===== src/rtl/pattern_loader_pkg.sv =====
// ============================================================================
// pattern_loader_pkg
//   Shared state encoding, link defaults and frame-select levels.
//   Revision: 1.0
// ============================================================================
`default_nettype none

package pattern_loader_pkg;

  localparam int DEF_DATA_W  = 8;
  localparam int DEF_ADDR_W  = 3;
  localparam int DEF_GAP_CYC = 2;

  localparam logic SSEL_ACTIVE = 1'b0;
  localparam logic SSEL_IDLE   = 1'b1;

  typedef enum logic [2:0] {
    ST_IDLE  = 3'd0,
    ST_SETUP = 3'd1,
    ST_SHIFT = 3'd2,
    ST_HOLD  = 3'd3,
    ST_GAP   = 3'd4
  } state_t;

endpackage

`default_nettype wire


===== src/rtl/pattern_loader_serial_shifter.sv =====
// ============================================================================
// pattern_loader_serial_shifter
//   Parallel-load MSB-first shift-out with simultaneous shift-in and bit count.
//   Revision: 1.0
// ============================================================================
`default_nettype none

module pattern_loader_serial_shifter
  import pattern_loader_pkg::*;
#(
  parameter int DATA_W = DEF_DATA_W
) (
  input  logic              clk,
  input  logic              rst,
  input  logic              load,
  input  logic [DATA_W-1:0] load_data,
  input  logic              shift_en,
  input  logic              ser_in,
  output logic              tx_msb,
  output logic              next_bit,
  output logic              last_bit,
  output logic [DATA_W-1:0] rx_word
);

  localparam int CNT_W = $clog2(DATA_W + 1);
  localparam logic [CNT_W-1:0] LAST_CNT = CNT_W'(DATA_W - 1);
  localparam logic [CNT_W-1:0] FULL_CNT = CNT_W'(DATA_W);

  logic [DATA_W-1:0] tx_shift;
  logic [DATA_W-1:0] rx_shift;
  logic [CNT_W-1:0]  bit_cnt;

  always_ff @(posedge clk or posedge rst) begin
    if (rst) begin
      tx_shift <= '0;
      rx_shift <= '0;
      bit_cnt  <= '0;
    end else if (load) begin
      tx_shift <= load_data;
      rx_shift <= '0;
      bit_cnt  <= '0;
    end else if (shift_en) begin
      tx_shift <= {tx_shift[DATA_W-2:0], 1'b0};
      rx_shift <= {rx_shift[DATA_W-2:0], ser_in};
      if (bit_cnt != FULL_CNT) begin
        bit_cnt <= bit_cnt + 1'b1;
      end
    end
  end

  // next_bit is the bit that goes on the wire once the current one is shifted away
  assign tx_msb   = tx_shift[DATA_W-1];
  assign next_bit = tx_shift[DATA_W-2];
  assign last_bit = (bit_cnt == LAST_CNT);
  assign rx_word  = rx_shift;

endmodule

`default_nettype wire


===== src/rtl/pattern_loader.sv =====
// ============================================================================
// pattern_loader
//   Frames (address, byte) writes onto ssel/saddr/sin and captures sout readback.
//   Revision: 1.0
// ============================================================================
`default_nettype none

module pattern_loader
  import pattern_loader_pkg::*;
#(
  parameter int DATA_W  = DEF_DATA_W,
  parameter int ADDR_W  = DEF_ADDR_W,
  parameter int GAP_CYC = DEF_GAP_CYC
) (
  input  logic              sclk,
  input  logic              rst,
  input  logic              wr_valid,
  output logic              wr_ready,
  input  logic [ADDR_W-1:0] wr_addr,
  input  logic [DATA_W-1:0] wr_data,
  output logic              sin,
  output logic              ssel,
  output logic [ADDR_W-1:0] saddr,
  input  logic              sout,
  output logic              rd_valid,
  output logic [DATA_W-1:0] rd_data,
  output logic              busy
);

  localparam logic [3:0] GAP_LAST = 4'(GAP_CYC - 1);

  state_t            state, state_nxt;
  logic [3:0]        gap_cnt, gap_nxt;
  logic              ssel_nxt, sin_nxt, rd_valid_nxt;
  logic [ADDR_W-1:0] saddr_nxt;
  logic [DATA_W-1:0] rd_data_nxt;
  logic              load, shift_en;
  logic              tx_msb, next_bit, last_bit;
  logic [DATA_W-1:0] rx_word;

  pattern_loader_serial_shifter #(
    .DATA_W (DATA_W)
  ) u_shifter (
    .clk       (sclk),
    .rst       (rst),
    .load      (load),
    .load_data (wr_data),
    .shift_en  (shift_en),
    .ser_in    (sout),
    .tx_msb    (tx_msb),
    .next_bit  (next_bit),
    .last_bit  (last_bit),
    .rx_word   (rx_word)
  );

  // ssel drops on the accept edge so SETUP already counts toward the frame
  always_comb begin
    state_nxt    = state;
    gap_nxt      = gap_cnt;
    ssel_nxt     = ssel;
    sin_nxt      = sin;
    saddr_nxt    = saddr;
    rd_valid_nxt = 1'b0;
    rd_data_nxt  = rd_data;
    load         = 1'b0;
    shift_en     = 1'b0;
    case (state)
      ST_IDLE: begin
        if (wr_valid && wr_ready) begin
          load      = 1'b1;
          saddr_nxt = wr_addr;
          ssel_nxt  = SSEL_ACTIVE;
          state_nxt = ST_SETUP;
        end
      end
      ST_SETUP: begin
        sin_nxt   = tx_msb;
        state_nxt = ST_SHIFT;
      end
      ST_SHIFT: begin
        shift_en = 1'b1;
        if (last_bit) begin
          state_nxt = ST_HOLD;
        end else begin
          sin_nxt = next_bit;
        end
      end
      ST_HOLD: begin
        ssel_nxt     = SSEL_IDLE;
        sin_nxt      = 1'b0;
        rd_data_nxt  = rx_word;
        rd_valid_nxt = 1'b1;
        gap_nxt      = 4'd0;
        state_nxt    = ST_GAP;
      end
      ST_GAP: begin
        if (gap_cnt == GAP_LAST) begin
          state_nxt = ST_IDLE;
        end else begin
          gap_nxt = gap_cnt + 4'd1;
        end
      end
      default: begin
        ssel_nxt  = SSEL_IDLE;
        sin_nxt   = 1'b0;
        state_nxt = ST_IDLE;
      end
    endcase
  end

  always_ff @(posedge sclk or posedge rst) begin
    if (rst) begin
      state    <= ST_IDLE;
      gap_cnt  <= 4'd0;
      ssel     <= SSEL_IDLE;
      sin      <= 1'b0;
      saddr    <= '0;
      rd_valid <= 1'b0;
      rd_data  <= '0;
      wr_ready <= 1'b1;
      busy     <= 1'b0;
    end else begin
      state    <= state_nxt;
      gap_cnt  <= gap_nxt;
      ssel     <= ssel_nxt;
      sin      <= sin_nxt;
      saddr    <= saddr_nxt;
      rd_valid <= rd_valid_nxt;
      rd_data  <= rd_data_nxt;
      wr_ready <= (state_nxt == ST_IDLE);
      busy     <= (state_nxt != ST_IDLE);
    end
  end

endmodule

`default_nettype wire


===== config.mk =====
export PLATFORM = asap7
export DESIGN_NAME = pattern_loader
export DESIGN_NICKNAME = d
export VERILOG_FILES = /design/src/rtl/pattern_loader_pkg.sv /design/src/rtl/pattern_loader_serial_shifter.sv /design/src/rtl/pattern_loader.sv
export SDC_FILE = /design/constraint.sdc
export NUM_CORES = 1
export LEC_CHECK = 0
export BUFFER_PORTS_ARGS = -buffer_cell BUFx2_ASAP7_75t_R
export CAP_MARGIN = 20
export CORE_MARGIN = 1.5
export CORE_UTILIZATION = 40
export CORNER = TC
export DETAILED_ROUTE_END_ITERATION = 6
export SLEW_MARGIN = 20
export SYNTH_ARGS = -nofsm -noshare
export SYNTH_HDL_FRONTEND = slang
export SYNTH_SLANG_ARGS = --single-unit

===== constraint.sdc =====
# times in ps, capacitances in fF
create_clock -name sclk -period 380 [get_ports sclk]
set_clock_uncertainty 20 [all_clocks]
set_input_delay 38 -clock sclk [delete_from_list [all_inputs] [get_ports sclk]]
set_output_delay 38 -clock sclk [all_outputs]
set_load 5 [all_outputs]

* Word level (Yosys, flattened, before mapping)
Index checks and enable logic that the tools add are counted.
** Storage, ports and cells
- Logic and storage cells :: 61
- Bits in latches :: 0
- Bits in registers :: 43
- Output and inout port bits :: 16
- Memories kept :: 0
- RAM bits :: 0
- Bits in read-only memories :: 0
** Cells by class
- Shift operators :: 0
- Div/mod/pow operators :: 0
- Eq/ne operators :: 10
- Multiplexer cells :: 21
- Add/subtract/negate cells :: 2
- Multipliers :: 0
- Order comparisons :: 0
- Bitwise logic cells :: 2
- Reductions and logical operators :: 14
** Operator list (count)
- $mux W8 :: 4
- $mux W4 :: 4
- $pmux W3 S5 :: 1
- $reduce_and A2 Y1 :: 5
- $mux W3 :: 3
- $add A4 B1 Y4 const B :: 2
- $pmux W4 S2 :: 1
- $eq A3 B2 Y1 const B :: 2
- $logic_not A3 Y1 :: 2
- $mux W1 :: 6
- $ne A2 B2 Y1 const B :: 3
- $reduce_bool A2 Y1 :: 3
- $eq A4 B1 Y1 const B :: 1
- $eq A4 B3 Y1 const B :: 1
- $ne A4 B4 Y1 const B :: 1
- $eq A3 B1 Y1 const B :: 1
- $eq A3 B3 Y1 const B :: 1
- $pmux W1 S3 :: 1
- $reduce_bool A3 Y1 :: 1
- $reduce_or A3 Y1 :: 1
- $not A1 Y1 :: 2
- $pmux W1 S2 :: 1
- $reduce_or A2 Y1 :: 1
- $logic_and A1 B1 Y1 :: 1

* Depth between registers and ports, before layout
Gate-level depths: netlist of run 1.
- Depth in word-level cells :: 5
- Depth in mapped cells :: 7
- Depth with buffers taken out :: 5

* By module
A second synthesis of run 1 with hierarchy kept.
** Unflattened totals
- Cell total of the unflattened synthesis :: 207
- Area, all modules :: 30.516 µm²
** By module, submodules not included
- pattern_loader :: cells each 107, times used 1, seq. area each 8.719 µm², area each 15.907 µm²
- pattern_loader_serial_shifter :: cells each 100, times used 1, seq. area each 7.582 µm², area each 14.609 µm²

* Least setup slack after synthesis of run 1
No wires, ideal clock.
- Path type :: flip-flop to flip-flop
- Start point :: register state[0]
- End point :: register busy
- Setup time :: 18.5 ps
- Arrival :: 241.7 ps
- Cell stages (with the launch flop) :: 6
- Slack :: 99.8 ps
- Clock period less this slack :: 280.2 ps
- Cells stage by stage :: DFFASRHQNx1 > INVx1 > OR3x1 > OR5x2 > NAND2x2 > OR3x2
** On the way
- Word-level cells in the longest chain between the ends :: 3
- Elaborated cells on any way between the ends :: 10
- Those cells by class :: 4 x eq/ne; 4 x mux; 2 x reduce/logical
** Ends and longest elaborated chain
- from (decl) :: RTL line pattern_loader.sv:32 : state_t state, state_nxt;
- from (signal assigned) :: RTL line pattern_loader.sv:123 : state <= state_nxt;
- $eq A3 B3 Y1 (tied with other cells) :: RTL line pattern_loader.sv:67 : case (state)
- $pmux W3 S5 * :: RTL line pattern_loader.sv:67
- via state_nxt[0] :: RTL line pattern_loader.sv:32
- $reduce_bool A3 Y1 * :: RTL line pattern_loader.sv:131 : busy <= (state_nxt != ST_IDLE);
- to (signal assigned) :: RTL line pattern_loader.sv:131
- to (decl) :: RTL line pattern_loader.sv:27 : output logic busy
The timed path passes the listed nets; every way through them passes the cells marked *.
A chain may end at the register's enable or synchronous reset.

* Worst setup path after layout of run 1
- Start point :: register state[0]
- End point :: register saddr[2]
** On the way
- Word-level cells in the longest chain between the ends :: 2
** Ends and longest elaborated chain
- $logic_not A3 Y1 :: RTL line pattern_loader.sv:67
- $reduce_and A2 Y1 (no line)
- to (signal assigned) :: RTL line pattern_loader.sv:127 : saddr <= saddr_nxt;
- to (decl) :: RTL line pattern_loader.sv:23 : output logic [ADDR_W-1:0] saddr,
Every way passes these cells.

==> out/metrics.sh, run 1 <==
CHIPHEIGHT_UM=11.6
PATH_CELLS='NAND2x1 -> OR4x1 -> BUFx3 -> OR2x2 -> OA21x2'
TOTAL_NUMBER_OF_VIAS=1976
DIE_AREA_SQ_UM=134
NUM_ANTENNA_CELLS=0
START_UTIL=0.410
FINAL-INSTANCE-COUNT-EXCL-FILL=354
SETUP.REG_TO_REG.WORST_SLACK_PS=74
POST_DETAIL_PLACE_HPWL_UM=366
GRT_PASS1_WL_UM=858
ROWS=31
CTS-RESIZED-GATES=0
DRIVE_ABOVE_1_SHARE=0.332
DP.CELLS=324
LARGEST_AREA_CONTRIBUTOR_IN_THE_NETLIST='DFFASRHQNx1'
FIRST_PASS_ITERS=3
P_INT_uW=380
SHARE_OF_TOTAL_POWER_IN_THE_CLOCK_NETWORK=0.098
ROUTABILITYCONGESTION=0.528
TIMING.CRITICAL_PATH.REQUIRED_PS=401
FINAL.SETUP.TNS_PS=0
ASYNCSETRESETFLOPFRACSYNTH=1.00
IR_WORST_VDD_V=0.00339
OUTCOME='finished clean'
CTS_ROOT_BUF='BUFx2'
FINAL_MAX_SLEW_VIOL_COUNT=0
CTS.PATH.MAX_BUFFERS=2
YS_FF_LATCH=43
SWSHARE=0.414
SYNTH-SEQ-AREA-SHARE=0.556
P_COMB_FRAC=0.505
WORST_HOLD_PATH_TYPE='primary input to async pin'
YOSYS-TOP-CELLS-COUNT='43 x DFFASRHQNx1, 37 x INVx1, 24 x NAND2x1'
STARTPOINT_TYPES='flop'
WL_PER_CELL_UM=1.46
GRT_SETUP_UNREPAIRED='false'
SYNTH_COMB_AREA_LEADER='simple AND/OR/NAND/NOR gates'
POST-CTS-SETUP-BUFFER-COUNT=0
DESIGN.FINAL.NETS=306
CP_DATA_ARRIVAL_TIME_PS=327
AREAGROWTHSYNTHTOFINISH_PCT=25.9
HTREEDEPTH=2
MAXSLEWHEADROOM=0.576
FILLER_CELL_COUNT=406
WORST_MARGIN_PIN_SLEW_PS=136
SHARE_SEQ_OF_TOTAL_POWER=0.397
YOSYS.AREA_SHARE.SIMPLE=0.183
NUMBER_OF_INPUT_AND_OUTPUT_PORT_BUFFERS_INSERTED=30
NETLIST_AREA_SQ_UM=29.3
TIMING.FINAL.SETUP_VIOLATIONS=0
NETLIST_TOP_CELLS_AREA='DFFASRHQNx1 56%, NAND2x1 7.2%, INVx1 5.5%, OA21x2 4.2%, AO21x1 3.6%'
POST-SYNTH-TOP-AREA-FRACTION=0.556
TRITONCTS='done'
PERIOD_NEEDED_PS=306
PATH_CLK_SLEW_PS=44
CRITICAL_PATH.ENDPOINT_TYPE='flop'
ROUTED_WL_UM=518
GRT_USE_TOTAL=0.0483
ACHIEVABLE-FREQUENCY_MHz=3270
NUM_IO_PINS=31
MAPPED_AVG_CELL_AREA_SQ_UM=0.149
TRITONCTS_NUM_SINKS=43
FLOORPLAN.CORE_AREA_SQ_UM=71.4
VIAS_PER_CELL=5.58
GRT_REMAINING_OVERFLOW=0
GRT_PASS1_VIAS=1912
STARTING_DRC_COUNT_IN_DETAILED_ROUTING=46
DETAIL-ROUTE-ANTENNA-NETS=0
SYNTHESIS.YOSYS.WARNINGS=1
NETLIST_INSTANCES=196
HOLDBUFCOUNTCTS=21
SYNTH_COMPOUND_GATE_AREA_SHARE=0.164
POST-ROUTE-DRC-COUNT=0
SYNTH-XOR-AREA-SHARE=0.00548
SYNTHMOSTINSTANTIATEDCELL='DFFASRHQNx1'
CLK-INSERTION-DELAY-LATE_PS=56
SYNTH-MAIN-FF-CELL='DFFASRHQNx1'
WORST_PATH_LARGEST_CELL_DELAY_PS=86
P_LEAK_uW=0.0224
FLOORPLAN.DIE.WIDTH_UM=11.6
CRITPATHKIND='flop to flop'
SYNTH-ADDER-AREA-SHARE=0.00448
HOLD_VIOL_FINAL=0
MAX_CAP_VIOL_COUNT=0
POWER.DENSITY_nW_PER_UM2=17600
MAXIMUM_NUMBER_OF_PINS_ON_ONE_NET_BEFORE_GLOBAL_ROUTE_REPAIR=32
CTS_BUFFERS=5
POWER.NET_SWITCHING_uW=269
CRIT_SLOWEST_CELL='DFFASRHQNx1'
SYNTH_CELL_TYPES=30
PERIOD_SHARE=0.805
CRIT_PATH_MAX_FANOUT=12
## cell usage in the layout (no fill, tap or decap), types with 2 or more instances in the layout
cell         count
AND3x1          10
AND4x1           2
AO21x1          12
AO221x1          6
AOI21x1          2
BUFx2           57
BUFx3            4
DFFASRHQNx1     43
INVx1           36
INVx2            2
INVx3            2
NAND2x1         24
NOR2x1           5
OA211x2          9
OA21x2          12
OR2x2            4
OR3x1            5
OR4x1            2
TIEHIx1         43
## per-layer routing
metal / vias to the layer above / routed length (um) / track usage
M7: - / 0 / 0
M1: 785 / - / -
M6: 0 / 0 / 0
M5: 0 / 14 / 0.0131
M4: 18 / 33 / 0.0189
M3: 70 / 255 / 0.101
M2: 1103 / 214 / 0.102
## final cells by class
| type | instances | area, sq um | area share |
|---|---|---|---|
| sequential | 43 | 16.3 | 0.442 |
| multi-input combinational | 104 | 10.5 | 0.284 |
| timing repair buffer | 56 | 4.14 | 0.112 |
| tie | 43 | 1.88 | 0.0510 |
| tap | 62 | 1.81 | 0.0490 |
| inverter | 38 | 1.69 | 0.0459 |
| clock buffer | 5 | 0.365 | 0.00989 |
| clock inverter | 3 | 0.233 | 0.00633 |
## power groups by stage
stage                     Clock (uW)  Combinational (uW)  Sequential [uW]
after floorplan                    0                 283              256
after global placement             0                 323              262
after detailed placement           0                 325              263
after CTS                       65.0                 330              258
after global routing            69.0                 346              262
final                           63.5                 328              258
## logic make-up after synthesis
kind of cell / after synthesis
and+or+nand+nor: 58
buffers and inverters: 48
AOI/OAI and AO/OA: 44
DFF: 43
xor gates and xnor gates: 1
adders and majority gates: 1
other: 1
## critical path, delay by kind of cell (launching register included)
| kind | cells | cell delay (ps) |
|---|---|---|
| AO/OA/AOI/OAI | 1 | 20 |
| buffers and inverters | 1 | 42 |
| flip-flops | 1 | 86 |
| AND/OR/NAND/NOR | 3 | 120 |
## sequential cells by signal, summed over array words and instances (netlist names)
register,count
u_shifter.rx_word,8
rd_data,8
gap_cnt,4
u_shifter.bit_cnt,4
ssel,1
rd_valid,1
sin,1
busy,1
u_shifter.tx_shift,8
state,3
saddr,3
wr_ready,1
## through the flow
step | total power, uW | setup WS (ps) | hold slack (ps) | cell area, sq um | utilization
2_1_floorplan | 538 | 99.8 | 25.9 | 31.1 | -
3_3_place_gp | 585 | 85.2 | 42.9 | 34.7 | 0.486
3_5_place_dp | 588 | 81.2 | 43.4 | 34.7 | 0.486
4_1_cts | 653 | 74.7 | 1.39 | 36.8 | 0.515
5_1_grt | 677 | 65.0 | 3.34 | 36.9 | 0.516
6_report | 649 | 73.9 | 0.709 | 36.9 | 0.516
## path summary, 6_finish.rpt
check,startpoint,endpoint,cells past startpoint
min,rst,rd_data[4]$_DFFE_PP0P_,3
max,state[0]$_DFF_PP0_,saddr[2]$_DFFE_PP0P_,5
min in group sclk,wr_addr[2],saddr[2]$_DFFE_PP0P_,4
max reg2reg,state[0]$_DFF_PP0_,saddr[2]$_DFFE_PP0P_,5
max in group asynchronous,rst,u_shifter.bit_cnt[3]$_DFFE_PP0P_,4
min reg2reg,u_shifter.rx_word[5]$_DFFE_PP0P_,rd_data[5]$_DFFE_PP0P_,2
(Power assumes the default switching activity.)
==> inputs of run 2 (changes only) <==
--- a/config.mk
+++ b/config.mk
@@ -5,6 +5,7 @@
 export SDC_FILE = /design/constraint.sdc
 export NUM_CORES = 1
 export LEC_CHECK = 0
+export ABC_AREA = 1
 export BUFFER_PORTS_ARGS = -buffer_cell BUFx2_ASAP7_75t_R
 export CAP_MARGIN = 20
 export CORE_MARGIN = 1.5
==> constraint.sdc (replaced) <==
# times in ps, capacitances in fF
create_clock -name sclk -period 320 [get_ports sclk]
set_clock_uncertainty 20 [all_clocks]
set_input_delay 32 -clock sclk [delete_from_list [all_inputs] [get_ports sclk]]
set_output_delay 32 -clock sclk [all_outputs]
set_load 5 [all_outputs]
==> run 2 against run 1 <==
Net effect: worst setup slack worse by 36 ps; utilization up 0.66 points; largest cell class unchanged; design area up 14%; highest routed layer unchanged; non-clock buffer count is 14 higher; final cell count increased by 17%; via count is 9.3% higher; critical endpoint is now u_shifter.bit_cnt[2]$_DFFE_PP0P_.
==> out/metrics.sh, run 2 <==
FLOORPLAN.DIE.WIDTH_UM=12.1  # +4.5%
NETLIST_INSTANCES=234  # +19%
MULTI_INPUT_GATE_AREA_IN_THE_FINAL_LAYOUT_SQ_UM=14.2  # +36%
POST-CTS-SETUP-BUFFER-COUNT=0  # unchanged
P_LEAK_uW=0.0268  # +20%
STARTPOINT_TYPES='flop'
LARGEST_AREA_CONTRIBUTOR_IN_THE_NETLIST='DFFASRHQNx1'
GRT_USE_TOTAL=0.0482  # -0.000103
NETLIST_AREA_SQ_UM=33.0  # +13%
HTREEDEPTH=2  # unchanged
POST-ROUTE-WORST-SETUP-SLACK_PS=37.9  # -36.0 ps
SYNTH-SEQ-AREA-SHARE=0.494  # -0.0622
GRT.M3_USAGE=0.0893  # -0.0119
YOSYS-TOP-CELLS-COUNT='46 x NAND2x1, 43 x DFFASRHQNx1, 36 x INVx1'
SYNTH-XOR-AREA-SHARE=0.00486  # -0.000612
YOSYS.AREA_SHARE.SIMPLE=0.267  # +0.0839
GRT.M2_USAGE=0.115  # +0.0128
REGTOREGSTARTPOINT='state[2]$_DFF_PP0_'
WORST_MARGIN_PIN_SLEW_PS=107  # -28.7 ps
CRITICAL_PATH.REG2REG.ENDPOINT='u_shifter.bit_cnt[2]$_DFFE_PP0P_'
WORST_HOLD_PATH_TYPE='primary input to async pin'
CTS_BUFFERS=5  # unchanged
CLK-INSERTION-DELAY-LATE_PS=56  # about the same
CRIT_PATH_MAX_FANOUT=7  # -5
FILLER_CELL_COUNT=440  # +8.4%
POST-LAYOUT-TOTAL-POWER_uW=816  # +26%
TIMING.CRITICAL_PATH.TO='u_shifter.bit_cnt[2]$_DFFE_PP0P_'
REGAREA_SQ_UM=16.3  # unchanged
NUMBER_OF_INPUT_AND_OUTPUT_PORT_BUFFERS_INSERTED=30  # unchanged
SYNTH_CELL_TYPES=22  # -27%
MAXSLEWHEADROOM=0.666  # +0.0897
GRT_PASS1_WL_UM=934  # +8.9%
POST-ROUTE-DRC-COUNT=0  # unchanged
POWER.NET_SWITCHING_uW=398  # +48%
PERIOD_SHARE=0.881  # +0.0760
NUM_ANTENNA_CELLS=0  # unchanged
P_COMB_FRAC=0.565  # +0.060
GRT_REMAINING_OVERFLOW=0  # unchanged
STARTING_DRC_COUNT_IN_DETAILED_ROUTING=40  # -13%
FLOORPLAN.CORE_AREA_SQ_UM=80.4  # +13%
SHARE_OF_TOTAL_POWER_IN_THE_CLOCK_NETWORK=0.091  # -0.007
COMMONEST_NON_FILL_NON_TAP_CELL_IN_THE_LAYOUT='BUFx2'
CRITICAL_PATH.ENDPOINT_TYPE='flop'
PATH_CLK_SLEW_PS=41  # -4 ps
MAX_CAP_VIOL_COUNT=0  # unchanged
DETAIL-ROUTE-ANTENNA-NETS=0  # unchanged
VIAS_PER_CELL=5.22  # -6.5%
DESIGN.FINAL.NETS=362  # +18%
SYNTHESIS.YOSYS.WARNINGS=1  # unchanged
SYNTHMOSTINSTANTIATEDCELL='NAND2x1'
FIRST_PASS_ITERS=3  # unchanged
ROUTABILITYCONGESTION=0.518  # -1.9%
RR_WORST_DEPTH=6  # +1
CRITPATHKIND='flop to flop'
TIMING.CRITICAL_PATH.REQUIRED_PS=340  # -61 ps
SYNTH-ADDER-AREA-SHARE=0  # -0.00448
SYNTH-MAIN-FF-CELL='DFFASRHQNx1'
START_UTIL=0.410  # about the same
CTS.PATH.MAX_BUFFERS=2  # unchanged
AREAGROWTHSYNTHTOFINISH_PCT=27.4
TOTAL_NUMBER_OF_VIAS=2160  # +9.3%
MAXIMUM_NUMBER_OF_PINS_ON_ONE_NET_BEFORE_GLOBAL_ROUTE_REPAIR=23  # -28%
SHARE_SEQ_OF_TOTAL_POWER=0.344  # -0.053
GRT_PASS1_VIAS=2031  # +6.2%
POST-SYNTH-TOP-AREA-FRACTION=0.494  # -0.0622
SYNTH_COMPOUND_GATE_AREA_SHARE=0.160  # -0.00467
FINAL.SETUP.TNS_PS=0  # unchanged
CP_DATA_ARRIVAL_TIME_PS=302  # -25 ps
NETLIST_TOP_CELLS_AREA='DFFASRHQNx1 49%, NAND2x1 12%, NOR2x1 8.8%, OAI21x1 6.4%, AOI21x1 5.0%'
CTS-RESIZED-GATES=0  # unchanged
SYNTH_COMB_AREA_LEADER='simple AND/OR/NAND/NOR gates'
SWSHARE=0.488  # +0.0740
WORSTSETUPSTARTPOINT='state[2]$_DFF_PP0_'
BUSIEST_LAYER='M2'
YS_FF_LATCH=43  # unchanged
GRT_SETUP_UNREPAIRED='false'
GRT_USE_M4=0.0194  # +0.000442
DRIVE_ABOVE_1_SHARE=0.276  # -0.0563
HOLDBUFCOUNTCTS=27  # +29%
CHIPHEIGHT_UM=12.1  # +4.5%
CTS_ROOT_BUF='BUFx2'
MOST-COMMON-LAYOUT-CELLS='66 x BUFx2, 46 x NAND2x1, 43 x DFFASRHQNx1, 43 x TIEHIx1, 35 x INVx1'
ROWS=33  # +6.5%
ROUTED_WL_UM=548  # +5.8%
P_INT_uW=418  # +9.8%
HOLD_VIOL_FINAL=0  # unchanged
IR_WORST_VDD_V=0.00464  # +37%
MAPPED_AVG_CELL_AREA_SQ_UM=0.141  # -5.7%
POST_DETAIL_PLACE_HPWL_UM=420  # +15%
TRITONCTS='done'
PRECTSSETUPSLACK_PS=42.9  # -38.3 ps
NUM_IO_PINS=31  # unchanged
POWER.DENSITY_nW_PER_UM2=19400  # +10%
TRITONCTS_NUM_SINKS=43  # unchanged
PERIOD_NEEDED_PS=282  # -24.0 ps
ACHIEVABLE-FREQUENCY_MHz=3550  # +8.5%
DIE_AREA_SQ_UM=146  # +9.3%
OUTCOME='finished clean'
FINAL_MAX_SLEW_VIOL_COUNT=0  # unchanged
ASYNCSETRESETFLOPFRACSYNTH=1.00  # unchanged
WL_PER_CELL_UM=1.32  # -9.5%
SETUP.REG_TO_REG.WORST_SLACK_PS=38  # -36 ps
TIMING.FINAL.SETUP_VIOLATIONS=0  # unchanged
[run 2: power by group through the flow]
stage	clock [uW]	combinational, uW	sequential (uW)
floorplan	0	387	279
global placement	0	453	286
detailed placement	0	457	286
CTS	76.3	466	281
global route	80.4	487	285
finish	74.0	461	280
[run 2: layout make-up]
class                      count  share of cell area
tap                           66              0.0458
clock inverter                 3             0.00555
sequential                    43               0.388
inverter                      39              0.0430
multi-input combinational    145               0.338
timing repair buffer          70               0.126
tie                           43              0.0448
clock buffer                   5             0.00867
[run 2: worst min-delay path by stage]
stage / endpoint / depth (start not counted) / startpoint
6_report: saddr[0]$_DFFE_PP0P_ / 4 / rst
5_1_grt: u_shifter.tx_shift[0]$_DFFE_PP0P_ / 5 / wr_data[0]
4_1_cts: u_shifter.tx_shift[4]$_DFFE_PP0P_ / 5 / wr_data[4]
3_5_place_dp: u_shifter.tx_shift[4]$_DFFE_PP0P_ / 3 / wr_data[4]
3_3_place_gp: u_shifter.tx_shift[4]$_DFFE_PP0P_ / 3 / wr_data[4]
2_1_floorplan: u_shifter.tx_shift[1]$_DFFE_PP0P_ / 2 / wr_data[1]
[run 2: routing by layer]
| metal | routed length (um) | share of wire | vias to the layer above |
|---|---|---|---|
| M7 | 0 | 0 | - |
| M6 | 0 | 0 | 0 |
| M5 | 15 | 0.027 | 0 |
| M4 | 42 | 0.077 | 18 |
| M3 | 256 | 0.47 | 73 |
| M2 | 234 | 0.43 | 1173 |
| M1 | - | - | 896 |
[run 2: critical path: stages, from the launching register on]
cell and delay [ps]:
DFFASRHQNx1 83, INVx2 29, NOR2x1 27, NAND2x1 40, BUFx3 38, OAI21x1 15
NOR2x1 11
[run 2: cells by family after synthesis]
| logic type | count (synthesis) |
|---|---|
| flip-flops | 43 |
| AND/OR/NAND/NOR | 96 |
| buffers and inverters | 45 |
| other | 1 |
| XOR/XNOR | 1 |
| AO/OA/AOI/OAI | 48 |
[run 2: stage by stage]
step	std cells	cell area [sq um]	utilization	hold slack (ps)
global placement	375	39.2	0.487	37.2
detailed placement	375	39.2	0.487	37.0
floorplan	276	34.8	-	17.6
CTS	410	41.7	0.519	0.00644
global route	414	42.0	0.523	0.191
finish	414	42.0	0.523	2.22
